## config.mk

```make
export PLATFORM = ihp-sg13g2
export DESIGN_NAME = button_event_ctrl
export DESIGN_NICKNAME = d
export VERILOG_FILES = /design/src/rtl/button_event_ctrl.sv
export SDC_FILE = /design/constraint.sdc
export NUM_CORES = 1
export LEC_CHECK = 0
export ABC_AREA = 1
export BUFFER_PORTS_ARGS = -buffer_cell sg13g2_buf_4
export CAP_MARGIN = 20
export CORE_MARGIN = 20
export CORE_UTILIZATION = 55
export DETAILED_ROUTE_END_ITERATION = 10
export PLACE_DENSITY = 0.85
export SETUP_SLACK_MARGIN = 0.3
export SYNTH_ARGS = -nofsm -noshare
export SYNTH_HDL_FRONTEND = slang
export SYNTH_SLANG_ARGS = --single-unit
```

## constraint.sdc

```tcl
create_clock -name clk -period 1.84 [get_ports clk]
set_input_delay 0.092 -clock clk [delete_from_list [all_inputs] [get_ports clk]]
set_output_delay 0.092 -clock clk [all_outputs]
set_load 0.02 [all_outputs]
```

## src/rtl/button_event_ctrl.sv

```systemverilog
// Button debouncer and event generator: synchronises a raw button level, debounces
// press/release and produces press, release, long-press and auto-repeat strobes.
module button_event_ctrl #(
  parameter int unsigned DB_CYCLES     = 4,
  parameter int unsigned LONG_CYCLES   = 16,
  parameter int unsigned REPEAT_CYCLES = 8,
  parameter int unsigned CNT_W         = 16
) (
  input  logic clk,
  input  logic rst_n,
  input  logic btn_in,
  output logic btn_out,
  output logic press_pulse,
  output logic release_pulse,
  output logic long_pulse,
  output logic repeat_pulse
);

  localparam logic [CNT_W-1:0] DB_LAST     = CNT_W'(DB_CYCLES - 1);
  localparam logic [CNT_W-1:0] LONG_LAST   = CNT_W'(LONG_CYCLES - 1);
  localparam logic [CNT_W-1:0] REPEAT_LAST = CNT_W'(REPEAT_CYCLES - 1);

  typedef enum logic [2:0] {
    IDLE     = 3'd0,
    DB_PRESS = 3'd1,
    HELD     = 3'd2,
    REPEAT   = 3'd3,
    DB_REL   = 3'd4
  } state_t;

  state_t           state, state_d;
  logic [CNT_W-1:0] cnt, cnt_d;
  logic             sync_q, btn_s;
  logic             ret_rep, ret_rep_d;
  logic             btn_out_d, press_d, release_d, long_d, repeat_d;

  // Two-flop synchroniser for the asynchronous button level
  always_ff @(posedge clk or negedge rst_n) begin
    if (!rst_n) begin
      sync_q <= 1'b0;
      btn_s  <= 1'b0;
    end else begin
      sync_q <= btn_in;
      btn_s  <= sync_q;
    end
  end

  // State, shared counter, return flag and registered outputs
  always_ff @(posedge clk or negedge rst_n) begin
    if (!rst_n) begin
      state         <= IDLE;
      cnt           <= '0;
      ret_rep       <= 1'b0;
      btn_out       <= 1'b0;
      press_pulse   <= 1'b0;
      release_pulse <= 1'b0;
      long_pulse    <= 1'b0;
      repeat_pulse  <= 1'b0;
    end else begin
      state         <= state_d;
      cnt           <= cnt_d;
      ret_rep       <= ret_rep_d;
      btn_out       <= btn_out_d;
      press_pulse   <= press_d;
      release_pulse <= release_d;
      long_pulse    <= long_d;
      repeat_pulse  <= repeat_d;
    end
  end

  // Next-state, counter and strobe decode; every state entry clears the counter
  always_comb begin
    state_d   = state;
    cnt_d     = cnt + CNT_W'(1);
    ret_rep_d = ret_rep;
    btn_out_d = btn_out;
    press_d   = 1'b0;
    release_d = 1'b0;
    long_d    = 1'b0;
    repeat_d  = 1'b0;

    case (state)
      IDLE: begin
        cnt_d = '0;
        if (btn_s) state_d = DB_PRESS;
      end
      DB_PRESS: begin
        if (!btn_s) begin
          state_d = IDLE;
          cnt_d   = '0;
        end else if (cnt == DB_LAST) begin
          state_d   = HELD;
          cnt_d     = '0;
          press_d   = 1'b1;
          btn_out_d = 1'b1;
        end
      end
      HELD: begin
        if (!btn_s) begin
          state_d   = DB_REL;
          cnt_d     = '0;
          ret_rep_d = 1'b0;
        end else if (cnt == LONG_LAST) begin
          state_d = REPEAT;
          cnt_d   = '0;
          long_d  = 1'b1;
        end
      end
      REPEAT: begin
        if (!btn_s) begin
          state_d   = DB_REL;
          cnt_d     = '0;
          ret_rep_d = 1'b1;
        end else if (cnt == REPEAT_LAST) begin
          cnt_d    = '0;
          repeat_d = 1'b1;
        end
      end
      DB_REL: begin
        // A bounce back to pressed resumes the held state with a fresh count
        if (btn_s) begin
          state_d = ret_rep ? REPEAT : HELD;
          cnt_d   = '0;
        end else if (cnt == DB_LAST) begin
          state_d   = IDLE;
          cnt_d     = '0;
          release_d = 1'b1;
          btn_out_d = 1'b0;
        end
      end
      default: begin
        state_d = IDLE;
        cnt_d   = '0;
      end
    endcase
  end

endmodule

```

==> results.yml, run 1 <==
status:
  status: "completed"
worst_setup_path:
  rr_startpoint: "cnt[0]"
  startpoint: "cnt[0]"
  cp.required_ns: 1.93
  critPathKind: "reg2reg"
  worstPathArrival_ns: 1.55
  ff2ff_setup_slack_ns: 0.38
  rr_worst_depth: 10
  cp-endpoint: "cnt[14]"
  critical_path.max_fanout: 5
  rr_endpoint: "cnt[14]"
  cp-end-kind: "register"
  startpoint_type: "register"
global_route:
  grt_pass1_wl_um: 5190
  grt_pass1_vias: 913
  grt_max_degree: 9
  grt.overflow.total: 0
  grt_usage_pct: 4.46
  antenna_found_initial: 0
sta:
  max_freq_mhz: 684
  tightest_slew_ns: 0.225
  fin_tns_setup_ns: 0
  final-setup-viol-count: 0
  finalHoldViolations: 0
  skew_ns: 0.00613
  finalCritPeriodShare_pct: 79.5
  hold_ws_ns: 0.0953
  max_slew_margin_pct: 91.0
  rsz0062_at_grt: "true"
  drv_fanout: 0
  finalWorstSetupSlack_ns: 0.378
  drv_slew: 0
  period_minus_slack_ns: 1.46
clock_tree:
  cts-buffers-inserted: 5
  clk_latency_ns: 0.20
  cts.sinks: 27
  clk_path_buf_depth: 2
  cts_tree: "built"
  path_clk_slew_ns: 0.07
  cts_htree_levels: 2
  clockRootBuffer: "buf_2"
synthesis:
  ys_ff_latch: 27
  synthMostInstantiatedCell: "dfrbpq_1"
  syn-cell-area_um2: 2250
  synth.distinct_cells: 21
  syn_avg_cell_area_um2: 16.3
  yosysTopAreaCellShare_pct: 58.8
  ys_seq_area_share_pct: 58.8
  ys_top_cells_by_count: "dfrbpq_1 (27), nor2_1 (24), inv_1 (21)"
  synth-main-ff-cell: "dfrbpq_1"
  synth_nets: 141
  yosysTopAreaCell: "dfrbpq_1"
  syn-instance-count: 138
  synth_simple_gate_area_share_pct: 30.2
  ys_warn_count: 1
  yosys-top-cells-area: "dfrbpq_1 (59%), nor2_1 (7.7%), nor3_1 (6.9%)"
  synth_comb_area_leader: "simple AND/OR/NAND/NOR gates"
  synth_mux_area_share_pct: 0
  synth_compound_area_share_pct: 4.92
  synth_xor_area_share_pct: 0.645
power:
  irDropWorstVdd_mv: 3.78
  leakagePower_nw: 94.7
  power_mw: 1.30
  p_per_area_nw_per_um2: 517
placed_design:
  hpwl_um: 2430
  preCtsSetupSlack_ns: 0.287
  portBuffers: 7
  gp_congestion: 0.474
drt:
  dr_total_vias: 980
  dr.pass1.iters: 4
  drc: 0
  wl_per_cell_um: 19.8
  viasPerCell: 5.98
  ant_nets: 0
  wl_um: 3240
  drt_iter0_drc: 59
floorplan:
  io_pins: 8
  die_y_um: 104
  rows: 16
  coreArea_um2: 3830
  dieArea_um2: 10800
  nWellTaps: 0
  initial_core_util_pct: 58.7
  die_w_um: 104
cells_and_area:
  postLayoutCoreUtil_pct: 65.8
  nNetsFinal: 168
  drive_above_1_share_pct: 14.0
  area_growth_pct: 12.0
  n_antenna_cell: 0
min_path:
  hp-class: "in2async"
job:
  max-cap-violations: 0
-- stage by stage --
stage | instance area, um2 | instances
2_1_floorplan | 2250 | 138
4_1_cts | 2470 | 158
3_3_place_gp | 2370 | 148
3_5_place_dp | 2370 | 148
5_1_grt | 2520 | 164
6_report | 2520 | 164
-- critical path: stages (launching register included) --
cell	delay (ns)
dfrbpq_2	0.21
nand2_2	0.10
nor3_2	0.11
nand4_1	0.10
buf_2	0.11
nor3_2	0.13
nand3_1	0.16
nor3_2	0.13
buf_2	0.12
nand2_1	0.08
a21oi_1	0.09
-- logic make-up (layout without fill, tap and decap cells) --
logic type      Yosys count  in the layout
compound gates           11             11
buf+inv                  22             48
simple gates             77             77
xor+xnor                  1              1
flops                    27             27
-- worst min-delay path by stage --
stage,from,to,depth (start not counted)
final,rst_n,cnt[11],1
after global routing,rst_n,cnt[11],1
after CTS,rst_n,cnt[11],1
after detailed placement,btn_in,sync_q,1
after global placement,btn_in,sync_q,1
after floorplan,btn_in,sync_q,0
-- layout by cell type, fill, tap and decap left out --
cell and instances:
nand2b_2 1, buf_1 10, dfrbpq_1 26, inv_1 22, nand3b_1 2, nor2_1 24
nand3_1 8, nand2_2 1, nor4_1 1, dlygate4sd3_1 1, a21oi_1 4, xnor2_1 1
buf_2 8, dfrbpq_2 1, and2_1 1, nor2b_2 1, o21ai_1 5, buf_4 7
nand2_1 12, a221oi_1 2, nor3_1 16, nor2b_1 2, nor3_2 4, nand4_1 3
nand2b_1 1
-- state kept, by name, indices dropped and copies added, names as in the netlist --
name and flops:
state 3, sync_q 1, release_pulse 1, cnt 16, btn_s 1, btn_out 1, repeat_pulse 1, long_pulse 1
press_pulse 1, ret_rep 1
-- per-layer routing --
layer   global-route usage (%)  vias up  routed length, um
Metal1                       -      528                  -
Metal2                    12.2      422               1760
Metal3                    6.39       28               1290
Metal4                       0        2                184
Metal5                       0        -                  8
-- repair_timing --
action,in CTS,in global routing
setup buffers,3,6
resized for setup,0,2
setup endpoints to repair,1,7
pin swaps,2,7
hold buffers,1,0
endpoints found under the hold margin,1,0
-- cell type report --
| class | count | area, um2 |
|---|---|---|
| inverters | 21 | 114 |
| fillers | 189 | 1310 |
| repair buffers | 21 | 218 |
| clock inverters | 1 | 5.44 |
| multi-input cells | 89 | 813 |
| flip-flops and latches | 27 | 1320 |
| clock buffers | 5 | 45.4 |
-- power by group --
group          internal, mW  switching (mW)
clock network        0.0562           0.109
registers             0.878          0.0365
logic                0.0819           0.141
Power figures use the tool's default switching activity.
==> inputs of run 2 (changes only) <==
--- a/config.mk
+++ b/config.mk
@@ -5,11 +5,11 @@
 export SDC_FILE = /design/constraint.sdc
 export NUM_CORES = 1
 export LEC_CHECK = 0
-export ABC_AREA = 1
+export ABC_AREA = 0
 export BUFFER_PORTS_ARGS = -buffer_cell sg13g2_buf_4
 export CAP_MARGIN = 20
 export CORE_MARGIN = 20
-export CORE_UTILIZATION = 55
+export CORE_UTILIZATION = 52
 export DETAILED_ROUTE_END_ITERATION = 10
 export PLACE_DENSITY = 0.85
 export SETUP_SLACK_MARGIN = 0.3
==> constraint.sdc (replaced) <==
create_clock -name clk -period 1.3 [get_ports clk]
set_input_delay 0.065 -clock clk [delete_from_list [all_inputs] [get_ports clk]]
set_output_delay 0.065 -clock clk [all_outputs]
set_load 0.02 [all_outputs]
==> run 2 against run 1 <==
Effect of this change: clock skew grew 0.0024 ns; total power grew 38%; register-to-register slack worse by 0.24 ns; critical endpoint is now cnt[3].
==> results.yml, run 2 <==
status:
  status: "completed"
worst_setup_path:
  critical_path.slowest_cell: "dfrbpq_2"
  cp-end-kind: "register"
  critPathKind: "reg2reg"
  cp.required_ns: 1.40
  crit_top_cell: "nor4_2"
  cp_cell_sequence: "buf_2, nor4_2, nand3_1, buf_2, buf_8, nor4_2, nor4_2"
  cp_num_buf_inv: 3
  critical_path.top_delay_family: "simple AND/OR/NAND/NOR gates"
  critical_path.max_fanout: 3
  startpoint_type: "register"
  slowest_delay_ns: 0.21
  worstPathArrival_ns: 1.27
  ff2ff_setup_slack_ns: 0.14
synthesis:
  yosysTopAreaCell: "dfrbpq_1"
  synth.distinct_cells: 22
  synthMostInstantiatedCell: "dfrbpq_1"
  syn-cell-area_um2: 2280
  ys_warn_count: 1
  yosysTopAreaCellShare_pct: 57.9
  yosys-top-cells-area: "dfrbpq_1 (58%), nor2_1 (7.0%), xor2_1 (7.0%)"
  syn_avg_cell_area_um2: 18.1
  ys_ff_latch: 27
  ys_top_cells_by_count: "dfrbpq_1 (27), nor2_1 (22), nand2_1 (11), xor2_1 (11), nor4_1 (6)"
  syn-instance-count: 126
  synth-main-ff-cell: "dfrbpq_1"
  synth_nets: 129
  ys_seq_area_share_pct: 57.9
drt:
  viasPerCell: 6.46
  ant_nets: 0
  wl_metal4_um: 478
  dr_total_vias: 1214
  dr.pass1.iters: 4
  drc: 0
  metal2_length_um: 2420
  wl_per_cell_um: 24.9
  drt_iter0_drc: 143
  wl_um: 4690
  wl_metal3_um: 1790
global_route:
  antenna_found_initial: 0
  grt.overflow.total: 0
  grt_pass1_vias: 1045
  grt_pass1_wl_um: 6340
  grt_usage_pct: 5.24
  grt_max_degree: 9
floorplan:
  die_y_um: 106
  nWellTaps: 0
  rows: 16
  dieArea_um2: 11300
  coreArea_um2: 3980
  io_pins: 8
  die_w_um: 106
  initial_core_util_pct: 57.4
clock_tree:
  clockRootBuffer: "buf_2"
  cts_htree_levels: 2
  clk_path_buf_depth: 2
  cts-buffers-inserted: 5
  cts_tree: "built"
  clk_latency_ns: 0.21
  path_clk_slew_ns: 0.08
  cts.sinks: 27
placed_design:
  dpl.cell_count: 138
  portBuffers: 7
  hpwl_um: 2500
  gp_congestion: 0.468
min_path:
  hp-class: "in2async"
cells_and_area:
  final-seq-area_um2: 1350
  nNetsFinal: 190
  area_growth_pct: 31.3
  final_cell_mix: "buf_1 (41), nor2_1 (19), dfrbpq_1 (14), dfrbpq_2 (13), buf_2 (13)"
  instances_no_fill: 188
  regMostFlops: "cnt"
  multi_input_area_um2: 1040
  n_antenna_cell: 0
  top_regs: "cnt: 16 flops, state: 3 flops"
  drive_above_1_share_pct: 29.8
  fill_cells: 157
  largest_reg_flops: 16
  mostFrequentLayoutCell: "buf_1"
power:
  intPower_mw: 1.41
  sw_frac_of_total_pct: 21.8
  p_switching_uw: 394
  clkPwrFrac_pct: 14.8
  leakagePower_nw: 83.5
  p_comb_share_pct: 16.1
  p_per_area_nw_per_um2: 602
  seqPwrFrac_pct: 69.1
  irDropWorstVdd_mv: 5.27
sta:
  period_minus_slack_ns: 1.16
  rsz0062_at_grt: "true"
  tightest_slew_ns: 0.216
  finalHoldViolations: 0
  max_freq_mhz: 860
  fin_tns_setup_ns: 0
  finalCritPeriodShare_pct: 89.4
  drv_fanout: 0
  drv_slew: 0
  skew_ns: 0.00854
  max_slew_margin_pct: 91.4
  final-setup-viol-count: 0
job:
  max-cap-violations: 0
## run 2: logic make-up after synthesis
family,after synthesis,share of synthesized area (%)
AOI/OAI and AO/OA,8,3.49
xor gates and xnor gates,14,8.90
buffers and inverters,8,2.14
DFF,27,57.9
muxes,1,0.794
and+or+nand+nor,68,26.8
## run 2: repair_timing
item                       4_1_cts  5_1_grt
pin swaps                       14       22
hold endpoints to repair         1        0
gates resized for setup         21       21
hold buffers                     1        0
setup endpoints to repair       22       24
setup buffers                   23       18
## run 2: cell type report
class / instances / share of cell area, %
sequential: 27 / 44.9
multi-input combinational: 91 / 34.6
timing repair buffer: 57 / 17.4
clock buffer: 7 / 2.00
inverter: 5 / 0.968
clock inverter: 1 / 0.181
## run 2: worst paths after layout
path	cells past startpoint	end	from
hold / removal	1	state[0]	rst_n
max in group asynchronous	2	repeat_pulse	rst_n
setup reg to reg	7	cnt[3]	cnt[6]
hold reg to reg	0	btn_s	sync_q
setup / recovery	7	cnt[3]	cnt[6]
min in group clk	0	btn_s	sync_q
## run 2: power groups by stage
stage / Combinational (mW) / Clock, mW / Sequential [mW]
2_1_floorplan: 0.153 / 0 / 1.24
3_3_place_gp: 0.189 / 0 / 1.26
3_5_place_dp: 0.204 / 0 / 1.26
4_1_cts: 0.240 / 0.269 / 1.24
5_1_grt: 0.312 / 0.305 / 1.25
6_report: 0.290 / 0.267 / 1.25
## run 2: per-layer routing
| metal | global-route usage, % | vias to the layer above | part of all wire [%] |
|---|---|---|---|
| Metal2 | 14.2 | 553 | 52 |
| Metal4 | 0.176 | 0 | 10 |
| Metal1 | - | 573 | - |
| Metal5 | 0 | - | 0 |
| Metal3 | 7.50 | 88 | 38 |
## run 2: stage by stage
step                hold WS [ns]  utilization [%]  instance area [um2]  power (mW)  worst slack (ns)
floorplan                 0.0972                -                 2290        1.39             0.232
global placement           0.158             61.0                 2430        1.45             0.187
detailed placement         0.158             61.0                 2430        1.46             0.108
CTS                       0.0465             70.0                 2790        1.75             0.242
global route              0.0227             75.4                 3000        1.86            0.0784
finish                    0.0507             75.4                 3000        1.80             0.137
==> inputs of run 3 (changes only) <==
--- a/config.mk
+++ b/config.mk
@@ -8,7 +8,6 @@
 export ABC_AREA = 0
 export BUFFER_PORTS_ARGS = -buffer_cell sg13g2_buf_4
 export CAP_MARGIN = 20
-export CORE_MARGIN = 20
 export CORE_UTILIZATION = 52
 export DETAILED_ROUTE_END_ITERATION = 10
 export PLACE_DENSITY = 0.85
==> constraint.sdc (replaced) <==
create_clock -name clk -period 1.3 [get_ports clk]
set_input_delay 0.13 -clock clk [delete_from_list [all_inputs] [get_ports clk]]
set_output_delay 0.13 -clock clk [all_outputs]
set_load 0.02 [all_outputs]
==> run 3 against run 2 <==
Effect of this change: combinational power shrank 11%; via count shrank 14%; wire length shrank 24%; count of clock-buffer cells in the layout is the same; largest cell class unchanged; highest routed layer unchanged.
==> results.yml, run 3 (synthesized netlist as in run 2, its figures left out) <==
status:
  status: "completed"
sta:
  tightest_slew_ns: 0.232
  fin_tns_setup_ns: 0
  max_freq_mhz: 917
  max_slew_margin_pct: 90.7
  period_minus_slack_ns: 1.09
  drv_slew: 0
  finalCritPeriodShare_pct: 83.9
  rsz0062_at_grt: "true"
  hold_ws_ns: 0.126
  finalHoldViolations: 0
  skew_ns: 0.00927
  drv_fanout: 0
  final-setup-viol-count: 0
floorplan:
  nWellTaps: 0
  rows: 17
  io_pins: 8
  die_y_um: 101
  initial_core_util_pct: 54.1
  coreArea_um2: 4230
  dieArea_um2: 10300
  die_w_um: 101
clock_tree:
  path_clk_slew_ns: 0.08
  cts_htree_levels: 2
  clk_latency_ns: 0.21
  cts-buffers-inserted: 5
  cts_tree: "built"
  clk_path_buf_depth: 2
  cts.sinks: 27
  clockRootBuffer: "buf_2"
power:
  p_per_area_nw_per_um2: 623
  leakagePower_nw: 103
  irDropWorstVdd_mv: 3.90
placed_design:
  gp_congestion: 0.462
  hpwl_um: 2240
  portBuffers: 7
  dpl_cell_area_um2: 2430
drt:
  metal2_length_um: 1970
  wl_um: 3560
  wl_per_cell_um: 20.8
  wl_metal3_um: 1470
  ant_nets: 0
  drc: 0
  drt_iter0_drc: 119
  viasPerCell: 6.10
  wl_metal4_um: 127
  dr.pass1.iters: 4
  dr_total_vias: 1043
worst_setup_path:
  startpoint_type: "register"
  critPathKind: "reg2reg"
  cp.required_ns: 1.39
  cp-end-kind: "register"
  worstPathArrival_ns: 1.18
  critical_path.max_fanout: 3
global_route:
  grt_pass1_vias: 994
  antenna_found_initial: 0
  grt_pass1_wl_um: 5760
  grt_usage_pct: 5.04
  grt.overflow.total: 0
  grt_max_degree: 9
cells_and_area:
  nNetsFinal: 173
  largest_reg_flops: 16
  n_antenna_cell: 0
  final_cell_mix: "buf_1 (30), nor2_1 (19), dfrbpq_1 (15), dfrbpq_2 (12), xor2_1 (11)"
  final_area_um2: 2820
  top_regs: "cnt: 16 flops, state: 3 flops"
  drive_above_1_share_pct: 26.3
  area_growth_pct: 23.3
  regMostFlops: "cnt"
  mostFrequentLayoutCell: "buf_1"
job:
  max-cap-violations: 0
min_path:
  hp-class: "in2async"
run 3: cell types whose count changed in the layout (fill, tap and decap cells not counted), sizes merged:
| cell | before | now |
|---|---|---|
| buf | 63 | 46 |
run 3: path summary, 6_finish.rpt:
check                      startpoint       to  slack (ns)  cells past startpoint
min in group clk               sync_q    btn_s        0.20                      0
max reg2reg                    cnt[7]   cnt[8]        0.21                      9
min reg2reg                    sync_q    btn_s        0.20                      0
min                             rst_n   cnt[7]        0.13                      1
max in group asynchronous       rst_n  cnt[11]        0.89                      2
max                            cnt[7]   cnt[8]        0.21                      9
run 3: area by class of cell:
cell class / count / area, um2
fillers: 205 / 1410
clock inverters: 1 / 5.44
inverters: 5 / 29.0
repair buffers: 40 / 357
multi-input cells: 91 / 1020
clock buffers: 7 / 59.9
flip-flops and latches: 27 / 1340
run 3: power by group:
part | internal [mW] | switching, mW
Combinational | 0.103 | 0.155
Sequential | 1.20 | 0.0442
Clock | 0.0966 | 0.159
run 3: per-layer routing:
metal / part of all wire, % / up-vias / track usage [%]
Metal1: - / 539 / -
Metal2: 55 / 484 / 13.6
Metal3: 41 / 20 / 7.40
Metal4: 3.6 / 0 / 0
Metal5: 0 / - / 0
run 3: worst max-delay path: stages, from the launching register on:
cell      delay (ns)
dfrbpq_2        0.22
nand4_1         0.18
buf_1           0.11
buf_1           0.07
buf_1           0.07
buf_1           0.06
buf_1           0.07
nor2_2          0.05
xnor2_1         0.07
nor2_1          0.06
run 3: through the flow:
stage | utilization, % | setup WS, ns | power (mW) | cells
finish | 66.6 | 0.209 | 1.76 | 171
global route | 66.6 | 0.132 | 1.83 | 171
CTS | 64.4 | 0.252 | 1.73 | 164
detailed placement | 57.5 | 0.113 | 1.46 | 138
global placement | 57.5 | 0.149 | 1.45 | 138
floorplan | - | 0.232 | 1.39 | 126
run 3: repair_timing:
action                     4_1_cts  5_1_grt
gates resized for setup         16        9
setup endpoints to repair       22       24
hold buffers                     1        0
setup buffers                   17        7
pin swaps                       10       16
hold endpoints to repair         1        0
